Note: the PDK is modified. The flow below ran on IHP SG13G2 with a modified .lib file, in which the cells' delays, pin capacitances and power were randomly rescaled. The results are therefore not those of the original IHP SG13G2. The other PDK files (.lef, .gds, wire RC) are unchanged.

`src/rtl/z80_bus_ctrl.sv`:
```
// Bus controller for the fz80 core: decodes each CPU cycle, drives ROM/RAM/SIO strobes,
// stretches the cycle with cpu_wait and registers the read data returned to the CPU.
module z80_bus_ctrl #(
  parameter int unsigned ROM_WAIT = 1,
  parameter int unsigned RAM_WAIT = 2,
  parameter int unsigned IO_WAIT  = 1,
  parameter logic [7:0]  SIO_BASE = 8'h84,
  parameter logic [7:0]  OPEN_BUS = 8'hFF
) (
  input  logic        clk,
  input  logic        n_rst,
  input  logic        cpu_mreq,
  input  logic        cpu_iorq,
  input  logic        cpu_rd,
  input  logic        cpu_wr,
  input  logic [15:0] cpu_addr,
  output logic        cpu_wait,
  output logic [7:0]  cpu_rdata,
  output logic        rom_ce,
  output logic        ram_rden,
  output logic        ram_wren,
  output logic        sio_ce,
  output logic        sio_rd,
  output logic        sio_wr,
  input  logic [7:0]  rom_q,
  input  logic [7:0]  ram_q,
  input  logic [7:0]  sio_q,
  output logic        bus_err
);

  typedef enum logic [2:0] {S_IDLE, S_SETUP, S_ACCESS, S_CAPTURE, S_HOLD} state_e;
  typedef enum logic [1:0] {R_ROM, R_RAM, R_SIO, R_UNMAP} region_e;

  localparam int CNT_W = 8;

  state_e           state_q, state_d;
  region_e          region_q, region_d, region_dec;
  logic             wr_q, wr_d;
  logic             first_q, first_d;
  logic [CNT_W-1:0] cnt_q, cnt_d;
  logic [7:0]       rdata_q, rdata_d;
  logic [7:0]       rd_mux;
  logic             req, illegal;
  logic             unused_addr;

  assign req         = (cpu_mreq | cpu_iorq) & (cpu_rd | cpu_wr);
  assign illegal     = (cpu_mreq & cpu_iorq) | (cpu_rd & cpu_wr);
  assign unused_addr = ^{cpu_addr[14:8], cpu_addr[0]};

  function automatic logic [CNT_W-1:0] wait_for(input region_e r);
    case (r)
      R_ROM:   return CNT_W'(ROM_WAIT);
      R_RAM:   return CNT_W'(RAM_WAIT);
      R_SIO:   return CNT_W'(IO_WAIT);
      default: return CNT_W'(1);
    endcase
  endfunction

  always_comb begin
    region_dec = R_UNMAP;
    if (!illegal) begin
      if (cpu_mreq) begin
        region_dec = cpu_addr[15] ? R_RAM : R_ROM;
      end else if (cpu_addr[7:1] == SIO_BASE[7:1]) begin
        region_dec = R_SIO;
      end
    end
  end

  always_comb begin
    case (region_q)
      R_ROM:   rd_mux = rom_q;
      R_RAM:   rd_mux = ram_q;
      R_SIO:   rd_mux = sio_q;
      default: rd_mux = OPEN_BUS;
    endcase
  end

  // Every strobe is gated by req so an abandoned cycle releases the slaves at once.
  always_comb begin
    state_d  = state_q;
    region_d = region_q;
    wr_d     = wr_q;
    cnt_d    = cnt_q;
    first_d  = 1'b0;
    rdata_d  = rdata_q;
    rom_ce   = 1'b0;
    ram_rden = 1'b0;
    ram_wren = 1'b0;
    sio_ce   = 1'b0;
    sio_rd   = 1'b0;
    sio_wr   = 1'b0;
    bus_err  = 1'b0;
    case (state_q)
      S_IDLE: begin
        if (req) state_d = S_SETUP;
      end
      S_SETUP: begin
        if (!req) begin
          state_d = S_IDLE;
        end else begin
          region_d = region_dec;
          wr_d     = cpu_wr & ~cpu_rd;
          cnt_d    = wait_for(region_dec);
          first_d  = 1'b1;
          bus_err  = illegal;
          state_d  = S_ACCESS;
        end
      end
      S_ACCESS: begin
        if (!req) begin
          state_d = S_IDLE;
        end else begin
          rom_ce   = (region_q == R_ROM);
          ram_rden = (region_q == R_RAM) & ~wr_q;
          ram_wren = (region_q == R_RAM) & wr_q & first_q;
          sio_ce   = (region_q == R_SIO);
          sio_rd   = (region_q == R_SIO) & ~wr_q & first_q;
          sio_wr   = (region_q == R_SIO) & wr_q & first_q;
          if (cnt_q <= CNT_W'(1)) begin
            if (!wr_q) rdata_d = rd_mux;
            cnt_d   = '0;
            state_d = S_CAPTURE;
          end else begin
            cnt_d = cnt_q - CNT_W'(1);
          end
        end
      end
      S_CAPTURE: state_d = S_HOLD;
      S_HOLD: begin
        if (!req) state_d = S_IDLE;
      end
      default: state_d = S_IDLE;
    endcase
  end

  always_ff @(posedge clk or negedge n_rst) begin
    if (!n_rst) begin
      state_q  <= S_IDLE;
      region_q <= R_UNMAP;
      wr_q     <= 1'b0;
      first_q  <= 1'b0;
      cnt_q    <= '0;
      rdata_q  <= OPEN_BUS;
    end else begin
      state_q  <= state_d;
      region_q <= region_d;
      wr_q     <= wr_d;
      first_q  <= first_d;
      cnt_q    <= cnt_d;
      rdata_q  <= rdata_d;
    end
  end

  // Wait is asserted combinationally so the CPU sees it in the request's first clk.
  assign cpu_wait  = n_rst & req &
                     ((state_q == S_IDLE) | (state_q == S_SETUP) | (state_q == S_ACCESS));
  assign cpu_rdata = rdata_q;

endmodule
```
`config.mk`:
```
export PLATFORM = ihp-sg13g2
export DESIGN_NAME = z80_bus_ctrl
export DESIGN_NICKNAME = d
export VERILOG_FILES = /design/src/rtl/z80_bus_ctrl.sv
export SDC_FILE = /design/constraint.sdc
export NUM_CORES = 1
export LEC_CHECK = 0
export ABC_CLOCK_PERIOD_IN_PS = 2100
export BUFFER_PORTS_ARGS = -buffer_cell sg13g2_buf_4
export CELL_PAD_IN_SITES_DETAIL_PLACEMENT = 1
export CELL_PAD_IN_SITES_GLOBAL_PLACEMENT = 1
export CORE_MARGIN = 20
export CORE_UTILIZATION = 35
export DETAILED_ROUTE_END_ITERATION = 12
export LIB_FILES = /design/modified/sg13g2_stdcell_typ_1p20V_25C.lib
export PLACE_DENSITY = 0.78
export SETUP_SLACK_MARGIN = 0.1
export SYNTH_ARGS = -nofsm -noshare
export SYNTH_HDL_FRONTEND = slang
export SYNTH_SLANG_ARGS = --single-unit
```
`constraint.sdc`:
```
create_clock -name clk -period 2.1 [get_ports clk]
set_input_delay 0.315 -clock clk [delete_from_list [all_inputs] [get_ports clk]]
set_output_delay 0.315 -clock clk [all_outputs]
set_load 0.1 [all_outputs]
```
`ihp-sg13g2_excerpts/config.mk`:
```
# Excerpt of ihp-sg13g2/config.mk
# A value set with ?= is a default, which the design's own settings replace.
export DONT_USE_CELLS += \
sg13g2_lgcp_1 \
sg13g2_sighold \
sg13g2_slgcp_1 \
sg13g2_dfrbp_2
export IO_PLACER_V ?= Metal2
export IO_PLACER_H ?= Metal3
export CORE_MARGIN ?= 17.5
export PLACE_DENSITY ?= 0.65
export MIN_ROUTING_LAYER    ?= Metal2
export MAX_ROUTING_LAYER    ?= Metal5
```
`ihp-sg13g2_excerpts/tech.lef`:
```
# Excerpt of ihp-sg13g2/lef/sg13g2_tech.lef
LAYER Metal2
  TYPE ROUTING ;
  DIRECTION VERTICAL ;
  PITCH 0.48 ;
  WIDTH 0.20 ;
END Metal2
LAYER Metal3
  TYPE ROUTING ;
  DIRECTION HORIZONTAL ;
  PITCH 0.42 ;
  WIDTH 0.20 ;
END Metal3
LAYER Metal4
  TYPE ROUTING ;
  DIRECTION VERTICAL ;
  PITCH 0.48 ;
  WIDTH 0.20 ;
END Metal4
LAYER Metal5
  TYPE ROUTING ;
  DIRECTION HORIZONTAL ;
  PITCH 0.42 ;
  WIDTH 0.20 ;
END Metal5
# Excerpt of ihp-sg13g2/lef/sg13g2_stdcell.lef
SITE CoreSite
  CLASS CORE ;
  SIZE 0.48 BY 3.78 ;
END CoreSite
```
`ihp-sg13g2_excerpts/setRC.tcl`:
```
# Excerpt of ihp-sg13g2/setRC.tcl
# kohm/um and pF/um, for estimates until the routed wires are extracted.
set_layer_rc -layer Metal2 -resistance 2.53519E-03 -capacitance 1.69121E-04
set_layer_rc -layer Metal3 -resistance 1.54329E-03 -capacitance 1.82832E-04
set_layer_rc -layer Metal4 -resistance 6.31424E-04 -capacitance 1.66454E-04
set_layer_rc -layer Metal5 -resistance 6.84051E-04 -capacitance 8.57431E-05
set_wire_rc -signal -resistance 2.07259E-03 -capacitance 1.73072E-04
set_wire_rc -clock -resistance 2.48603E-03 -capacitance 1.44812E-04
```
`ihp-sg13g2_excerpts/modified/cells.lib`:
```
/* Modified .lib (not the original IHP SG13G2 values) */
/* An excerpt, not the whole library; the values are the modified ones that the flow read. Cells:
   for some kinds of gate, the type with the most instances after synthesis (run 1). Some cells of
   the worst setup path after synthesis (run 1) are included. Some of that path's arcs have their
   delay table, with only the index points near the path's slews and loads. Further tables are
   examples, with their first few index points only. Other cells, attributes and tables are omitted.
   */
/* /design/modified/sg13g2_stdcell_typ_1p20V_25C.lib (modified) */
library (sg13g2_stdcell_typ_1p20V_25C) {
  delay_model : table_lookup;
  capacitive_load_unit (1,pf);
  leakage_power_unit : "1pW";
  time_unit : "1ns";
  voltage_unit : "1V";
  nom_voltage : 1.2;
  power_lut_template (POWER_7x7ds1) {
    variable_1 : input_transition_time;
    variable_2 : total_output_net_capacitance;
  }
  lu_table_template (TIMING_DELAY_7x7ds1) {
    variable_1 : input_net_transition;
    variable_2 : total_output_net_capacitance;
  }
  power_lut_template (passive_POWER_7x1ds1) {
    variable_1 : input_transition_time;
  }
  cell (sg13g2_a21oi_1) {
    area : 9.072;
    cell_leakage_power : 111.043;
    pin (Y) {
      direction : "output";
      function : "!((A1*A2)+B1)";
      max_capacitance : 0.3;
      timing () {
        related_pin : "A1";
        timing_sense : negative_unate;
        timing_type : combinational;
        cell_rise (TIMING_DELAY_7x7ds1) {
          index_1 ("0.0186, 0.0966, 0.174");
          index_2 ("0.001, 0.0234, 0.039");
          values ( \
            "0.0600451, 0.22874, 0.343982", \
            "0.0929892, 0.270287, 0.386072", \
            "0.111023, 0.305219, 0.422477" \
          );
        }
      }
      internal_power () {
        related_pin : "B1";
        rise_power (POWER_7x7ds1) {
          index_1 ("0.0186, 0.0966");
          index_2 ("0.001, 0.0234");
          values ( \
            "0.0014772, 0.00177194", \
            "0.00143805, 0.00160801" \
          );
        }
      }
    }
    pin (A1) {
      direction : "input";
      capacitance : 0.00201933;
    }
    pin (A2) {
      direction : "input";
      capacitance : 0.00204316;
    }
    pin (B1) {
      direction : "input";
      capacitance : 0.00192845;
    }
  }
  cell (sg13g2_and2_1) {
    area : 9.072;
    cell_leakage_power : 94.9509;
    pin (X) {
      direction : "output";
      function : "(A*B)";
      max_capacitance : 0.3;
      timing () {
        related_pin : "A";
        timing_sense : positive_unate;
        timing_type : combinational;
        cell_rise (TIMING_DELAY_7x7ds1) {
          index_1 ("0.0186, 0.0966, 0.174");
          index_2 ("0.001, 0.0234, 0.039");
          values ( \
            "0.0643086, 0.13103, 0.173421", \
            "0.0955326, 0.163198, 0.205516", \
            "0.116023, 0.184489, 0.227027" \
          );
        }
      }
    }
    pin (A) {
      direction : "input";
      capacitance : 0.00175437;
    }
    pin (B) {
      direction : "input";
      capacitance : 0.00174992;
    }
  }
  cell (sg13g2_buf_1) {
    area : 7.2576;
    cell_leakage_power : 91.5631;
    pin (X) {
      direction : "output";
      function : "A";
      max_capacitance : 0.3;
      timing () {
        related_pin : "A";
        timing_sense : positive_unate;
        timing_type : combinational;
        cell_rise (TIMING_DELAY_7x7ds1) {
          index_1 ("0.0186, 0.0966");
          index_2 ("0.001, 0.0234");
          values ( \
            "0.0606351, 0.140684", \
            "0.101229, 0.182058" \
          );
        }
      }
    }
    pin (A) {
      direction : "input";
      capacitance : 0.00210495;
    }
  }
  cell (sg13g2_dfrbpq_1) {
    area : 48.9888;
    cell_leakage_power : 296.099;
    pin (Q) {
      direction : "output";
      function : "IQ";
      max_capacitance : 0.3;
      timing () {
        related_pin : "CLK";
        timing_sense : non_unate;
        timing_type : rising_edge;
        cell_fall (TIMING_DELAY_7x7ds1) {
          index_1 ("0.0186, 0.0966");
          index_2 ("0.001, 0.0234");
          values ( \
            "0.200571, 0.271853", \
            "0.249462, 0.320909" \
          );
        }
      }
    }
    pin (CLK) {
      direction : "input";
      capacitance : 0.00196647;
      internal_power () {
        rise_power (passive_POWER_7x1ds1) {
          index_1 ("0.0186, 0.0966, 0.174");
          values ( \
            "0.00938978, 0.00906142, 0.00908386" \
          );
        }
      }
    }
    pin (D) {
      direction : "input";
      capacitance : 0.00100793;
    }
    pin (RESET_B) {
      direction : "input";
      capacitance : 0.00361153;
    }
    ff (IQ,IQN) {
      clear : "RESET_B'";
      clocked_on : "CLK";
      next_state : "D";
    }
  }
  cell (sg13g2_inv_1) {
    area : 5.4432;
    cell_leakage_power : 37.1719;
    pin (Y) {
      direction : "output";
      function : "!(A)";
      max_capacitance : 0.3;
      timing () {
        related_pin : "A";
        timing_sense : negative_unate;
        timing_type : combinational;
        cell_rise (TIMING_DELAY_7x7ds1) {
          index_1 ("0.0186, 0.0966, 0.174");
          index_2 ("0.001, 0.0234, 0.039");
          values ( \
            "0.0203591, 0.0840479, 0.126856", \
            "0.0394351, 0.126105, 0.170619", \
            "0.0489647, 0.15942, 0.209125" \
          );
        }
      }
    }
    pin (A) {
      direction : "input";
      capacitance : 0.00186384;
    }
  }
  cell (sg13g2_mux2_1) {
    area : 18.144;
    cell_leakage_power : 238.949;
    pin (X) {
      direction : "output";
      function : "(!S*A0)+(S*A1)";
      max_capacitance : 0.3;
      timing () {
        related_pin : "A0";
        timing_sense : positive_unate;
        timing_type : combinational;
        cell_rise (TIMING_DELAY_7x7ds1) {
          index_1 ("0.0186, 0.0966");
          index_2 ("0.001, 0.0234");
          values ( \
            "0.142305, 0.26951", \
            "0.206274, 0.334077" \
          );
        }
      }
    }
    pin (A0) {
      direction : "input";
      capacitance : 0.00214102;
    }
    pin (A1) {
      direction : "input";
      capacitance : 0.00222115;
    }
    pin (S) {
      direction : "input";
      capacitance : 0.00388874;
    }
  }
  cell (sg13g2_nand2_1) {
    area : 7.2576;
    cell_leakage_power : 74.746;
    pin (Y) {
      direction : "output";
      function : "!(A*B)";
      max_capacitance : 0.3;
      timing () {
        related_pin : "A";
        timing_sense : negative_unate;
        timing_type : combinational;
        cell_fall (TIMING_DELAY_7x7ds1) {
          index_1 ("0.0186, 0.0966, 0.174, 0.3294");
          index_2 ("0.001, 0.0234");
          values ( \
            "0.043415, 0.178764", \
            "0.0762209, 0.238463", \
            "0.0947127, 0.289725", \
            "0.120001, 0.370303" \
          );
        }
      }
    }
    pin (A) {
      direction : "input";
      capacitance : 0.00204901;
    }
    pin (B) {
      direction : "input";
      capacitance : 0.00211447;
    }
  }
  cell (sg13g2_nand2b_2) {
    area : 14.5152;
    pin (Y) {
      direction : "output";
      function : "!(!A_N*B)";
      max_capacitance : 0.6;
      timing () {
        related_pin : "A_N";
        timing_sense : positive_unate;
        timing_type : combinational;
        cell_fall (TIMING_DELAY_7x7ds1) {
          index_1 ("0.0186, 0.0966, 0.174");
          index_2 ("0.001, 0.0468, 0.078");
          values ( \
            "0.121268, 0.271056, 0.367163", \
            "0.176237, 0.326349, 0.42258", \
            "0.213896, 0.365855, 0.46212" \
          );
        }
      }
    }
    pin (A_N) {
      direction : "input";
      capacitance : 0.00156177;
    }
    pin (B) {
      direction : "input";
      capacitance : 0.00398712;
    }
  }
  cell (sg13g2_nor2b_1) {
    area : 9.072;
    cell_leakage_power : 152.402;
    pin (Y) {
      direction : "output";
      function : "!(A+!B_N)";
      max_capacitance : 0.3;
    }
    pin (A) {
      direction : "input";
      capacitance : 0.00236802;
    }
    pin (B_N) {
      direction : "input";
      capacitance : 0.0018354;
    }
  }
  cell (sg13g2_nor3_1) {
    area : 9.072;
    pin (Y) {
      direction : "output";
      function : "!(A+B+C)";
      max_capacitance : 0.3;
      timing () {
        related_pin : "C";
        timing_sense : negative_unate;
        timing_type : combinational;
        cell_rise (TIMING_DELAY_7x7ds1) {
          index_1 ("0.0966, 0.174, 0.3294");
          index_2 ("0.0648, 0.108");
          values ( \
            "0.60973, 0.965775", \
            "0.638154, 0.993392", \
            "0.698664, 1.05385" \
          );
        }
      }
    }
    pin (A) {
      direction : "input";
      capacitance : 0.00243889;
    }
    pin (B) {
      direction : "input";
      capacitance : 0.00244803;
    }
    pin (C) {
      direction : "input";
      capacitance : 0.002348;
    }
  }
  cell (sg13g2_nor4_2) {
    area : 21.7728;
    pin (Y) {
      direction : "output";
      function : "!(A+B+C+D)";
      max_capacitance : 0.6;
      timing () {
        related_pin : "D";
        timing_sense : negative_unate;
        timing_type : combinational;
        cell_rise (TIMING_DELAY_7x7ds1) {
          index_1 ("0.0186, 0.0966");
          index_2 ("0.001, 0.0468, 0.078");
          values ( \
            "0.0585299, 0.319519, 0.493147", \
            "0.081345, 0.343599, 0.517899" \
          );
        }
      }
    }
    pin (A) {
      direction : "input";
      capacitance : 0.00466469;
    }
    pin (B) {
      direction : "input";
      capacitance : 0.0046309;
    }
    pin (C) {
      direction : "input";
      capacitance : 0.00459437;
    }
    pin (D) {
      direction : "input";
      capacitance : 0.00448252;
    }
  }
  cell (sg13g2_o21ai_1) {
    area : 9.072;
    cell_leakage_power : 96.2464;
    pin (Y) {
      direction : "output";
      function : "!((A1+A2)*B1)";
      max_capacitance : 0.3;
      timing () {
        related_pin : "A1";
        timing_sense : negative_unate;
        timing_type : combinational;
        cell_rise (TIMING_DELAY_7x7ds1) {
          index_1 ("0.0186, 0.0966");
          index_2 ("0.001, 0.0234");
          values ( \
            "0.062831, 0.210209", \
            "0.0896274, 0.24067" \
          );
        }
      }
      internal_power () {
        related_pin : "B1";
        rise_power (POWER_7x7ds1) {
          index_1 ("0.0186, 0.0966");
          index_2 ("0.001, 0.0234");
          values ( \
            "0.00107021, 0.00139475", \
            "0.000973288, 0.00124559" \
          );
        }
      }
    }
    pin (A1) {
      direction : "input";
      capacitance : 0.00276467;
    }
    pin (A2) {
      direction : "input";
      capacitance : 0.00273929;
    }
    pin (B1) {
      direction : "input";
      capacitance : 0.0026319;
    }
  }
  cell (sg13g2_or2_1) {
    area : 9.072;
    cell_leakage_power : 106.852;
    pin (X) {
      direction : "output";
      function : "(A+B)";
      max_capacitance : 0.3;
      timing () {
        related_pin : "A";
        timing_sense : positive_unate;
        timing_type : combinational;
        cell_rise (TIMING_DELAY_7x7ds1) {
          index_1 ("0.0186, 0.0966, 0.174");
          index_2 ("0.001, 0.0234");
          values ( \
            "0.054112, 0.117447", \
            "0.0897892, 0.153627", \
            "0.112797, 0.177469" \
          );
        }
      }
    }
    pin (A) {
      direction : "input";
      capacitance : 0.00160469;
    }
    pin (B) {
      direction : "input";
      capacitance : 0.00149313;
    }
  }
}
```
# results with the modified .lib
After elaboration in Yosys (flattened, before gate mapping) --
Cells that the tools add are included.
Storage, ports and cells: latch bits 0, ROM bits 0, output and inout bits 16, RAM bits 0, register bits 23, memories 0
Operators by class: div/mod/pow operators 0, multiplexer cells 32, equality and inequality tests 13, reduce and logical (&&, ||, !) cells 7, bitwise gates (word level) 20, $lt $le $gt $ge 1, shift-type cells 0, multiply operators 0, add/subtract/negate cells 1
Operators by type and width (number):
- 8-bit 2-to-1 mux | 3
- 8-bit one-hot mux with 3 select lines | 1
- 1-bit 2-to-1 mux | 18
- 8-bit one-hot mux with 2 select lines | 1
- 3-bit one-hot mux with 5 select lines | 1
- 1-bit bitwise AND | 13
- 3-bit 2-to-1 mux | 4
- 8-bit by 1-bit <= comparator with 1-bit output (second input constant) | 1
- 2-bit 2-to-1 mux | 4
- 2-bit inequality test (second input constant) | 4
- 8-bit by 1-bit subtractor with 8-bit output (second input constant) | 1
- 7-bit equality test (second input constant) | 1
- 3-bit by 2-bit equality test with 1-bit output (second input constant) | 2
- 3-bit AND reduction | 2
- 1-bit bitwise OR | 5
- 2-bit by 1-bit equality test with 1-bit output (second input constant) | 2
- 4-bit AND reduction | 1
- 3-bit by 1-bit equality test with 1-bit output (second input constant) | 1
- 3-bit equality test (second input constant) | 1
- 3-bit logical NOT | 1
- 3-bit inequality test (second input constant) | 1
- 2-bit equality test (second input constant) | 1
- 2-bit logical NOT | 1
- 1-bit NOT | 2
- 2 further kinds | 2

Depth between registers and ports, before layout --
Gate-level depths: netlist (run 1).
depth in word-level cells 8, gate-level depth with buffers 8

Least setup slack after synthesis (run 1) --
Ideal clock, no wire load.
path kind register to output, start register state_q[0], end output sio_rd, cell stages (with the launch flop) 5, required time 1785 ps, data arrival time 1567 ps, path slack 218 ps, path buffers 0, cells stage by stage dfrbpq_1 nand2b_2 nor4_2 nand2_1 nor3_1
On the way: longest elaborated chain between the ends 2
Ends and longest elaborated chain:
- start, declared | line 36 | state_e state_q, state_d;
- start signal, assigned | line 146 | state_q <= state_d;
- 3-bit by 2-bit equality test with 1-bit output | line 94 | case (state_q)
- 1-bit 2-to-1 mux | line 94
- end, declared | line 23 | output logic sio_rd,
No other way between the ends.

Worst setup path in the final report (run 1) --
Same ends and word-level chain as after synthesis.

The excerpt's cells in the synthesized netlist (run 1) --
Cells by type:
- inv_1 | number 27, area of all instances 147.0 um^2
- dfrbpq_1 | number 23, area of all instances 1126.7 um^2
- o21ai_1 | number 21, area of all instances 190.5 um^2
- a21oi_1 | number 18, area of all instances 163.3 um^2
- nand2_1 | number 18, area of all instances 130.6 um^2
- nor2b_1 | number 12, area of all instances 108.9 um^2
- nor3_1 | number 7, area of all instances 63.5 um^2
- and2_1 | number 3, area of all instances 27.2 um^2
- or2_1 | number 3, area of all instances 27.2 um^2
- buf_1 | number 3, area of all instances 21.8 um^2
- nor4_2 | number 2, area of all instances 43.5 um^2
- mux2_1 | number 2, area of all instances 36.3 um^2
- nand2b_2 | number 1, area of all instances 14.5 um^2
- types not in the excerpt (13) | number 40, area of all instances 415.2 um^2
- all cells | number 180, area of all instances 2516.2 um^2

Slew, load and delay along the worst setup path after synthesis (run 1) --
Ideal clock, no wire load.
Start of the path: path kind register to output, launch clock arrival 0.0000 ns
Arc by arc:
- dfrbpq_1 | arc CLK -> Q, edge in and out rise -> fall, slew at the input 0.0000 ns, fanout 5, load capacitance 0.0106 pF, arc delay 0.2193 ns
- nand2b_2 | arc A_N -> Y, edge in and out fall -> fall, slew at the input 0.0544 ns, fanout 5, load capacitance 0.0122 pF, arc delay 0.1832 ns
- nor4_2 | arc D -> Y, edge in and out fall -> rise, slew at the input 0.0817 ns, fanout 5, load capacitance 0.0103 pF, arc delay 0.1304 ns
- nand2_1 | arc A -> Y, edge in and out rise -> fall, slew at the input 0.1433 ns, fanout 3, load capacitance 0.0066 pF, arc delay 0.1329 ns
- nor3_1 | arc C -> Y, edge in and out fall -> rise, slew at the input 0.1015 ns, fanout 1, load capacitance 0.1000 pF, arc delay 0.9016 ns
At the end point: data arrival time 1.5674 ns, required time 1.7850 ns, path slack 0.2176 ns

# results with the modified .lib
==> results of run 1 <==
logic make-up after synthesis:
kind of cell	share of synthesized area, %
DFF	44.8
muxes	1.44
AOI/OAI and AO/OA	18.5
and+or+nand+nor	26.1
buffers and inverters	9.16
metrics by stage:
step	utilization (%)	instances
6_report	50.1	243
5_1_grt	50.1	243
4_1_cts	50.1	243
3_5_place_dp	48.9	237
3_3_place_gp	48.9	237
2_1_floorplan	-	180
metal layers:
layer   vias up  GRT usage, %
Metal5        -             0
Metal4        0             0
Metal3       13          7.85
Metal2      593          15.2
Metal1      752             -
worst max-delay path: cells and delay by family (launching register included):
family	cells	cell delay [ps]
buffers and inverters	1	240
DFF	1	280
and+or+nand+nor	4	730
placed cells by master, fill, tap and decap left out, types with 7 or more instances in the layout:
cell type,instances
nand2_1,18
a21oi_1,18
nor2b_1,12
o21ai_1,21
a22oi_1,9
nor3_1,7
dfrbpq_1,23
nor2_1,11
inv_1,27
buf_1,12
buf_4,58
registers in the layout, indices dropped and copies added, names as in the netlist:
| name | flops |
|---|---|
| cnt_q | 8 |
| wr_q | 1 |
| cpu_rdata | 8 |
| first_q | 1 |
| region_q | 2 |
| state_q | 3 |
path summary, 6_finish.rpt:
check | start | to | slack (ps) | depth (start not counted)
max | state_q[0]$_DFFE_PN0P_ | sio_rd | 300 | 5
min | n_rst | cpu_rdata[5]$_DFFE_PN1P_ | 330 | 1
min in group clk | cnt_q[7]$_DFFE_PN0P_ | cnt_q[7]$_DFFE_PN0P_ | 350 | 1
max reg2reg | state_q[0]$_DFFE_PN0P_ | cpu_rdata[4]$_DFFE_PN1P_ | 640 | 6
max in group asynchronous | n_rst | cnt_q[2]$_DFFE_PN0P_ | 1230 | 3
min reg2reg | cnt_q[7]$_DFFE_PN0P_ | cnt_q[7]$_DFFE_PN0P_ | 350 | 1
layout make-up:
| type | count | area, µm² |
|---|---|---|
| Multi-Input combinational cell | 123 | 1160 |
| Timing Repair Buffer | 64 | 849 |
| Sequential cell | 23 | 1130 |
| Clock buffer | 6 | 79.8 |
| Fill cell | 506 | 3340 |
| Inverter | 27 | 147 |
report_power, final:
part	switching [mW]	internal, mW
Combinational	0.511	0.181
Sequential	0.0675	0.702
Clock	0.0760	0.0518
==> run metrics, run 1 <==
H-tree levels=2; Port Buffers=53; DPL Wire Length=a little over 5000 µm; worst-case clock buffer depth=2; clk sinks=23; synth warn=1; pwr/cell area=473 nW/µm²; iteration count of the initial detailed-routing pass=4; # Taps=0; number of synthesized register bits=23; Post-Synthesis Cell Area=~2500 µm²; CP peak stage delay=approximately 280 ps; Clock Skew=between 8 and 9 ps; final setup margin=between 300 and 400 ps; Crit Path Max Fanout=5; Yosys cell types=26; Final Slew Violations=0; Finish-stage setup viols=0; post-synthesis sequential area ratio=44.8%; Initial Util=between 30% and 40%; DR top layer=Metal4; Max-Cap Viols=0; Post-Synthesis Cells=180; Metal4 wire length=around 74 µm; most frequent cells after synthesis=inv_1 (27), dfrbpq_1 (23), o21ai_1 (21); Crit. End Element=primary output; WHS=about 330 ps; largest net degree at the start of global routing=9; core area=around 6700 µm²; area leader, netlist=dfrbpq_1; worst slew pin tran=316 ps; top-count cell post-synth=inv_1; post-layout minimum cycle time=1800 ps; Post-CTS Setup Bufs=0; Hold Buf Count CTS=0; startpoint types=flop; outcome=finished clean; Root Driver=buf_4; Placed Area=approximately 3300 µm²; vias in the first global route=~1.5k; slew margin rel.=between 80% and 90%; max-fanout violation count=0; design area=3360 µm²; WL Metal3=2530 µm; Remaining DRCs=0; ANT cells=0; Metal2 Routed Length=3480 µm; drt initial violations=58; Worst-path clk slew=approximately 50 ps; Setup CP Type=reg2out; final net count=290; dpl ws=roughly 520 ps; CTS tree=done; die height=roughly 120 µm; Core Rows=21; Tot GR Track Use=under 10%; GP Congestion=between 0.5 and 0.6; Synth Area per Inst=14.0 µm²; Synth area leaders=dfrbpq_1 (45%), o21ai_1 (7.6%), a21oi_1 (6.5%); Final Hold Fails=0; post-synth top area share=roughly 45%; DR vias=~1.4k; # IOs=62; P&R area growth vs syn=33.6%; Die X=between 100 and 150 µm; Lkg Pwr=~150 nW; Post-Route WL=just over 6000 µm; total congestion overflow=0; syn_nets=roughly 230; RSZ-0062 raised after global routing=false; final antenna-violating net count=0; Resized Gates After CTS=0; top_reg_cell synth=dfrbpq_1; first-pass GRT wire length=around 9700 µm; DIE AREA=15600 µm²; sum of negative setup slack=0 ps; Num CTS Buffers=5; initial antenna violation count=0; Worst VDD drop=3.69 mV; crit path max-delay cell type=dfrbpq_1; share of cells above drive strength 1=25.9%; crit path DAT=around 1500 ps; Vias/cell=about 5.6; Fmax=between 500 and 600 MHz; worst-skew pair later-pin latency=roughly 230 ps; HP Class=in2async; Power, Total=approximately 1.6 mW; period utilization=approximately 85%; crit-path cells=nand2b_2 > nor4_2 > nand2_1 > nor3_1 > buf_4; required time worst endpoint=about 1800 ps; Avg WL per Cell=25.0 µm
(Power assumes the default switching activity.)
==> inputs of run 2 (changes only) <==
--- a/config.mk
+++ b/config.mk
@@ -12,6 +12,6 @@
 export CORE_MARGIN = 20
-export CORE_UTILIZATION = 35
+export CORE_UTILIZATION = 30
 export DETAILED_ROUTE_END_ITERATION = 12
 export LIB_FILES = /design/modified/sg13g2_stdcell_typ_1p20V_25C.lib
-export PLACE_DENSITY = 0.78
+export PLACE_DENSITY = 0.69
 export SETUP_SLACK_MARGIN = 0.1
==> constraint.sdc (replaced) <==
create_clock -name clk -period 2.1 [get_ports clk]
set_input_delay 0.105 -clock clk [delete_from_list [all_inputs] [get_ports clk]]
set_output_delay 0.105 -clock clk [all_outputs]
set_load 0.1 [all_outputs]
# results with the modified .lib
==> run metrics, run 2 (synthesis results as in run 1) <==
Metal4 wire length=5 µm (was 74 µm); outcome=finished clean (unchanged); most frequent cells in the layout=buf_4 (58), inv_1 (27), dfrbpq_1 (23) (unchanged); vias in the first global route=1563 (was 1464); Num CTS Buffers=5 (unchanged); register area=1130 µm² (unchanged); design area=3360 µm² (unchanged); total congestion overflow=0 (unchanged); Fmax=610 MHz (was 557 MHz); P&R area growth vs syn=33.6% (unchanged); pwr/cell area=474 nW/µm² (was 473 nW/µm²); Vias/cell=5.77 (was 5.59); Top delay family on crit path=simple AND/OR/NAND/NOR gates (unchanged); worst slew pin tran=271 ps (was 316 ps); Placed Area=3280 µm² (unchanged); Max-Cap Viols=0 (unchanged); Worst VDD drop=2.54 mV (was 3.69 mV); # Taps=0 (unchanged); Remaining DRCs=0 (unchanged); Avg WL per Cell=25.5 µm (was 25.0 µm); worst-case clock buffer depth=2 (unchanged); DR vias=1401 (was 1358); max-fanout violation count=0 (unchanged); required time worst endpoint=2000 ps (was 1780 ps); DIE AREA=17300 µm² (was 15600 µm²); final antenna-violating net count=0 (unchanged); WHS=105 ps (was 325 ps); crit-path cells=nand2b_2 > nor4_2 > nand2_1 > nor3_1 > buf_4 (unchanged); footprint of the multi-input gates=1160 µm² (unchanged); period utilization=78.0% (was 85.5%); GP Congestion=0.567 (was 0.559); Clock Skew=3.93 ps (was 8.22 ps); H-tree levels=2 (unchanged); CP peak stage delay=280 ps (about the same); Root Driver=buf_4 (unchanged); startpoint types=flop (unchanged); Metal2 Routed Length=3430 µm (was 3480 µm); iteration count of the initial detailed-routing pass=4 (unchanged); Post-Route WL=6200 µm (was 6080 µm); Die X=132 µm (was 125 µm); Final Slew Violations=0 (unchanged); ANT cells=0 (unchanged); slew margin rel.=89.2% (was 87.4%); CTS tree=done (unchanged); WL Metal3=2770 µm (was 2530 µm); Initial Util=31.7% (was 37.5%); final setup margin=462 ps (was 305 ps); dpl ws=601 ps (was 520 ps); Crit. End Element=primary output (unchanged); die height=132 µm (was 125 µm); Finish-stage setup viols=0 (unchanged); Setup CP Type=reg2out (unchanged); share of cells above drive strength 1=25.9% (unchanged); DPL Wire Length=5220 µm (was 5130 µm); Post-CTS Setup Bufs=0 (unchanged); final net count=290 (unchanged); Resized Gates After CTS=0 (unchanged); Final Hold Fails=0 (unchanged); Core Rows=23 (was 21); Buf/Inv on CP=1 (unchanged); post-layout minimum cycle time=1640 ps (was 1800 ps); Worst-path clk slew=50 ps (about the same); Lkg Pwr=217 nW (was 154 nW); Tot GR Track Use=5.15% (was 5.52%); RSZ-0062 raised after global routing=false (unchanged); Crit Path Max Fanout=5 (unchanged); Hold Buf Count CTS=0 (unchanged); core area=7930 µm² (was 6710 µm²); crit path DAT=1530 ps (was 1480 ps); crit path max-delay cell type=dfrbpq_1 (unchanged); clk sinks=23 (unchanged); first-pass GRT wire length=9990 µm (was 9660 µm); # IOs=62 (unchanged); HP Class=in2async (unchanged); largest net degree at the start of global routing=9 (unchanged); initial antenna violation count=0 (unchanged); Port Buffers=53 (unchanged); FILL cells=571 (was 506); drt initial violations=57 (was 58); worst-skew pair later-pin latency=240 ps (was 230 ps); sum of negative setup slack=0 ps (unchanged); most common cell after layout, fill and taps aside=buf_4 (unchanged)
[run 2: cell counts in the layout (fill, tap and decap cells not counted)]
No cell type changed its count.
[run 2: cell type report]
class | instances | area share [%]
clock buffers | 6 | 2.37
repair buffers | 64 | 25.3
multi-input cells | 123 | 34.5
inverters | 27 | 4.37
flip-flops and latches | 23 | 33.5
[run 2: per-layer routing]
layer	part of all wire (%)	up-vias	global-route usage, %
Metal1	-	754	-
Metal2	55	645	13.3
Metal3	45	2	7.98
Metal4	0.081	0	0
Metal5	0	-	0
[run 2: worst register-to-register path: cells and delay by family (launching register included)]
kind	cells	stage delay, ps
DFF	1	280
and+or+nand+nor	3	700
muxes	1	210
AOI/OAI and AO/OA	1	130
[run 2: power by group]
part	switching, mW	internal [mW]	total, mW
registers	0.0781	0.702	0.780
logic	0.500	0.181	0.681
clock network	0.0823	0.0518	0.134
total	0.660	0.934	1.59
[run 2: final timing paths]
check | start | slack (ps) | endpoint | cells after the start
max | state_q[0]$_DFFE_PN0P_ | 460 | sio_rd | 5
min | n_rst | 110 | cnt_q[2]$_DFFE_PN0P_ | 1
max reg2reg | state_q[0]$_DFFE_PN0P_ | 610 | cnt_q[3]$_DFFE_PN0P_ | 5
min reg2reg | cnt_q[7]$_DFFE_PN0P_ | 350 | cnt_q[7]$_DFFE_PN0P_ | 1
max in group asynchronous | n_rst | 1680 | wr_q$_DFFE_PN0P_ | 2
min in group clk | sio_q[4] | 150 | cpu_rdata[4]$_DFFE_PN1P_ | 4
[run 2: through the flow]
step / total power [mW] / util [%] / cells
finish: 1.59 / 42.4 / 243
global route: 1.71 / 42.4 / 243
CTS: 1.62 / 42.4 / 243
detailed placement: 1.48 / 41.4 / 237
global placement: 1.46 / 41.4 / 237
floorplan: 1.27 / - / 180
==> inputs of run 3 (changes only) <==
- ABC_CLOCK_PERIOD_IN_PS: 2100 -> 1450
- PLACE_DENSITY: 0.69 -> 0.72
- clock period: 2.1 -> 1.45 ns (I/O delays scaled with it)
# results with the modified .lib
==> run metrics, run 3 (synthesis results as in run 1) <==
Post-Route WL=6460 µm (was 6200 µm); Fmax=roughly 740 MHz; Die X=132 µm (unchanged); design area=3590 µm² (was 3360 µm²); ANT cells=0 (unchanged); RSZ-0062 raised after global routing=true (was false); H-tree levels=2 (unchanged); required time worst endpoint=1380 ps (was 2000 ps); DIE AREA=17300 µm² (unchanged); Setup crit start=state_q[0]$_DFFE_PN0P_ (unchanged); crit path max-delay cell type=dfrbpq_1 (unchanged); Critical R2R Capture=cpu_rdata[7]$_DFFE_PN1P_ (was cnt_q[3]$_DFFE_PN0P_); P&R area growth vs syn=42.5% (was 33.6%); period utilization=between 90% and 100%; Vias/cell=5.57 (was 5.77); CP peak stage delay=230 ps (was 280 ps); final antenna-violating net count=0 (unchanged); Initial Util=31.7% (unchanged); r2r worst-path depth=6 (was 5); outcome=finished clean (unchanged); post-layout minimum cycle time=1360 ps; DR vias=1431 (was 1401); Finish-stage setup viols=0 (unchanged); pwr/cell area=667 nW/µm² (was 474 nW/µm²); Avg WL per Cell=25.1 µm (was 25.5 µm); worst r2r src=state_q[0]$_DFFE_PN0P_ (unchanged); Top delay family on crit path=simple AND/OR/NAND/NOR gates (unchanged); Crit Path Max Fanout=3 (was 5); slew margin rel.=92.0% (was 89.2%); Remaining DRCs=0 (unchanged); Crit. End Element=primary output (unchanged); crit-path cells=nand2b_2 > nor4_2 > buf_1 > nand2_2 > nor3_2 > buf_8 (was nand2b_2 > nor4_2 > nand2_1 > nor3_1 > buf_4); Core Rows=23 (unchanged); largest net degree at the start of global routing=9 (unchanged); most common cell after layout, fill and taps aside=buf_4 (unchanged); most frequent cells in the layout=buf_4 (52), inv_1 (26), buf_1 (23) (was buf_4 (58), inv_1 (27), dfrbpq_1 (23)); Root Driver=buf_4 (unchanged); startpoint types=flop (unchanged); vias in the first global route=1544 (was 1563); CP Depth=6 (was 5); Worst VDD drop=6.30 mV (was 2.54 mV); Port Buffers=53 (unchanged); worst-skew pair later-pin latency=240 ps (about the same); Num CTS Buffers=5 (unchanged); GP Congestion=0.538 (was 0.567); DPL Wire Length=5300 µm (was 5220 µm); HP Class=in2async (unchanged); total congestion overflow=0 (unchanged); Final Slew Violations=0 (unchanged); r2r setup slk=160 ps (was 610 ps); sum of negative setup slack=0 ps (unchanged); Max-Cap Viols=0 (unchanged); Placed Area=3350 µm² (was 3280 µm²); CTS tree=done (unchanged); clk sinks=23 (unchanged); core area=7930 µm² (unchanged); Clock Skew=4.35 ps (was 3.93 ps); max-fanout violation count=0 (unchanged); Tot GR Track Use=5.18% (was 5.15%); # Taps=0 (unchanged); Worst-path clk slew=50 ps (about the same); iteration count of the initial detailed-routing pass=4 (unchanged); Final Hold Fails=0 (unchanged); drt initial violations=42 (was 57); CP Capture Point=sio_rd (unchanged); final net count=304 (was 290); worst slew pin tran=201 ps (was 271 ps); Buf/Inv on CP=2 (was 1); crit path DAT=1280 ps (was 1530 ps); share of cells above drive strength 1=30.0% (was 25.9%); initial antenna violation count=0 (unchanged); Lkg Pwr=205 nW (was 217 nW); die height=132 µm (unchanged); first-pass GRT wire length=9960 µm (was 9990 µm); WHS=98.3 ps (was 105 ps); worst-case clock buffer depth=2 (unchanged); Setup CP Type=reg2out (unchanged); # IOs=62 (unchanged)
run 3: changes by cell type in the layout (fill, tap and decap cells not counted), sizes merged:
cell	previous run	this run
buf	70	84
run 3: metal layers:
layer | wire [µm] | up-vias | track usage, %
Metal2 | 3840 | 649 | 14.1
Metal3 | 2620 | 3 | 7.47
Metal1 | - | 779 | -
Metal5 | 0 | - | 0
Metal4 | 7 | 0 | 0
run 3: final cells by class:
type / count / area, µm²
Timing Repair Buffer: 78 / 1030
Clock buffer: 6 / 79.8
Inverter: 27 / 149
Sequential cell: 23 / 1130
Fill cell: 582 / 4340
Multi-Input combinational cell: 123 / 1200
run 3: repair_timing:
action                                  in CTS  in global routing
setup buffers                                3                  3
gates resized for setup                      9                  9
hold buffers                                 0                  0
endpoints found under the setup margin       7                 18
pin swaps                                    2                  3
run 3: through the flow:
| stage | worst slack, ps | cells | utilization [%] | total power, mW |
|---|---|---|---|---|
| 6_report | 93.3 | 257 | 45.2 | 2.39 |
| 4_1_cts | 10.4 | 254 | 44.3 | 2.38 |
| 5_1_grt | -0.433 | 257 | 45.2 | 2.56 |
| 3_3_place_gp | 145 | 245 | 42.2 | 2.16 |
| 3_5_place_dp | 98.3 | 245 | 42.2 | 2.17 |
| 2_1_floorplan | -173 | 180 | - | 1.84 |
run 3: where the power goes:
part	switching [mW]	internal, mW	total [mW]
Clock	0.121	0.0751	0.196
Sequential	0.113	1.02	1.13
Combinational	0.774	0.290	1.06
run 3: worst register-to-register path, delay by kind of cell (launching register included):
family | cells | stage delay, ps
AOI/OAI and AO/OA | 1 | 100
buffers and inverters | 2 | 280
DFF | 1 | 230
and+or+nand+nor | 3 | 520
run 3: worst min path at each step:
stage / start / to / slack (ps) / cells after the start
2_1_floorplan: n_rst / cnt_q[0]$_DFFE_PN0P_ / 200 / 0
3_3_place_gp: cnt_q[7]$_DFFE_PN0P_ / cnt_q[7]$_DFFE_PN0P_ / 330 / 1
3_5_place_dp: cnt_q[7]$_DFFE_PN0P_ / cnt_q[7]$_DFFE_PN0P_ / 340 / 1
4_1_cts: n_rst / cnt_q[3]$_DFFE_PN0P_ / 100 / 1
5_1_grt: n_rst / cnt_q[3]$_DFFE_PN0P_ / 90 / 1
6_report: n_rst / cnt_q[3]$_DFFE_PN0P_ / 100 / 1
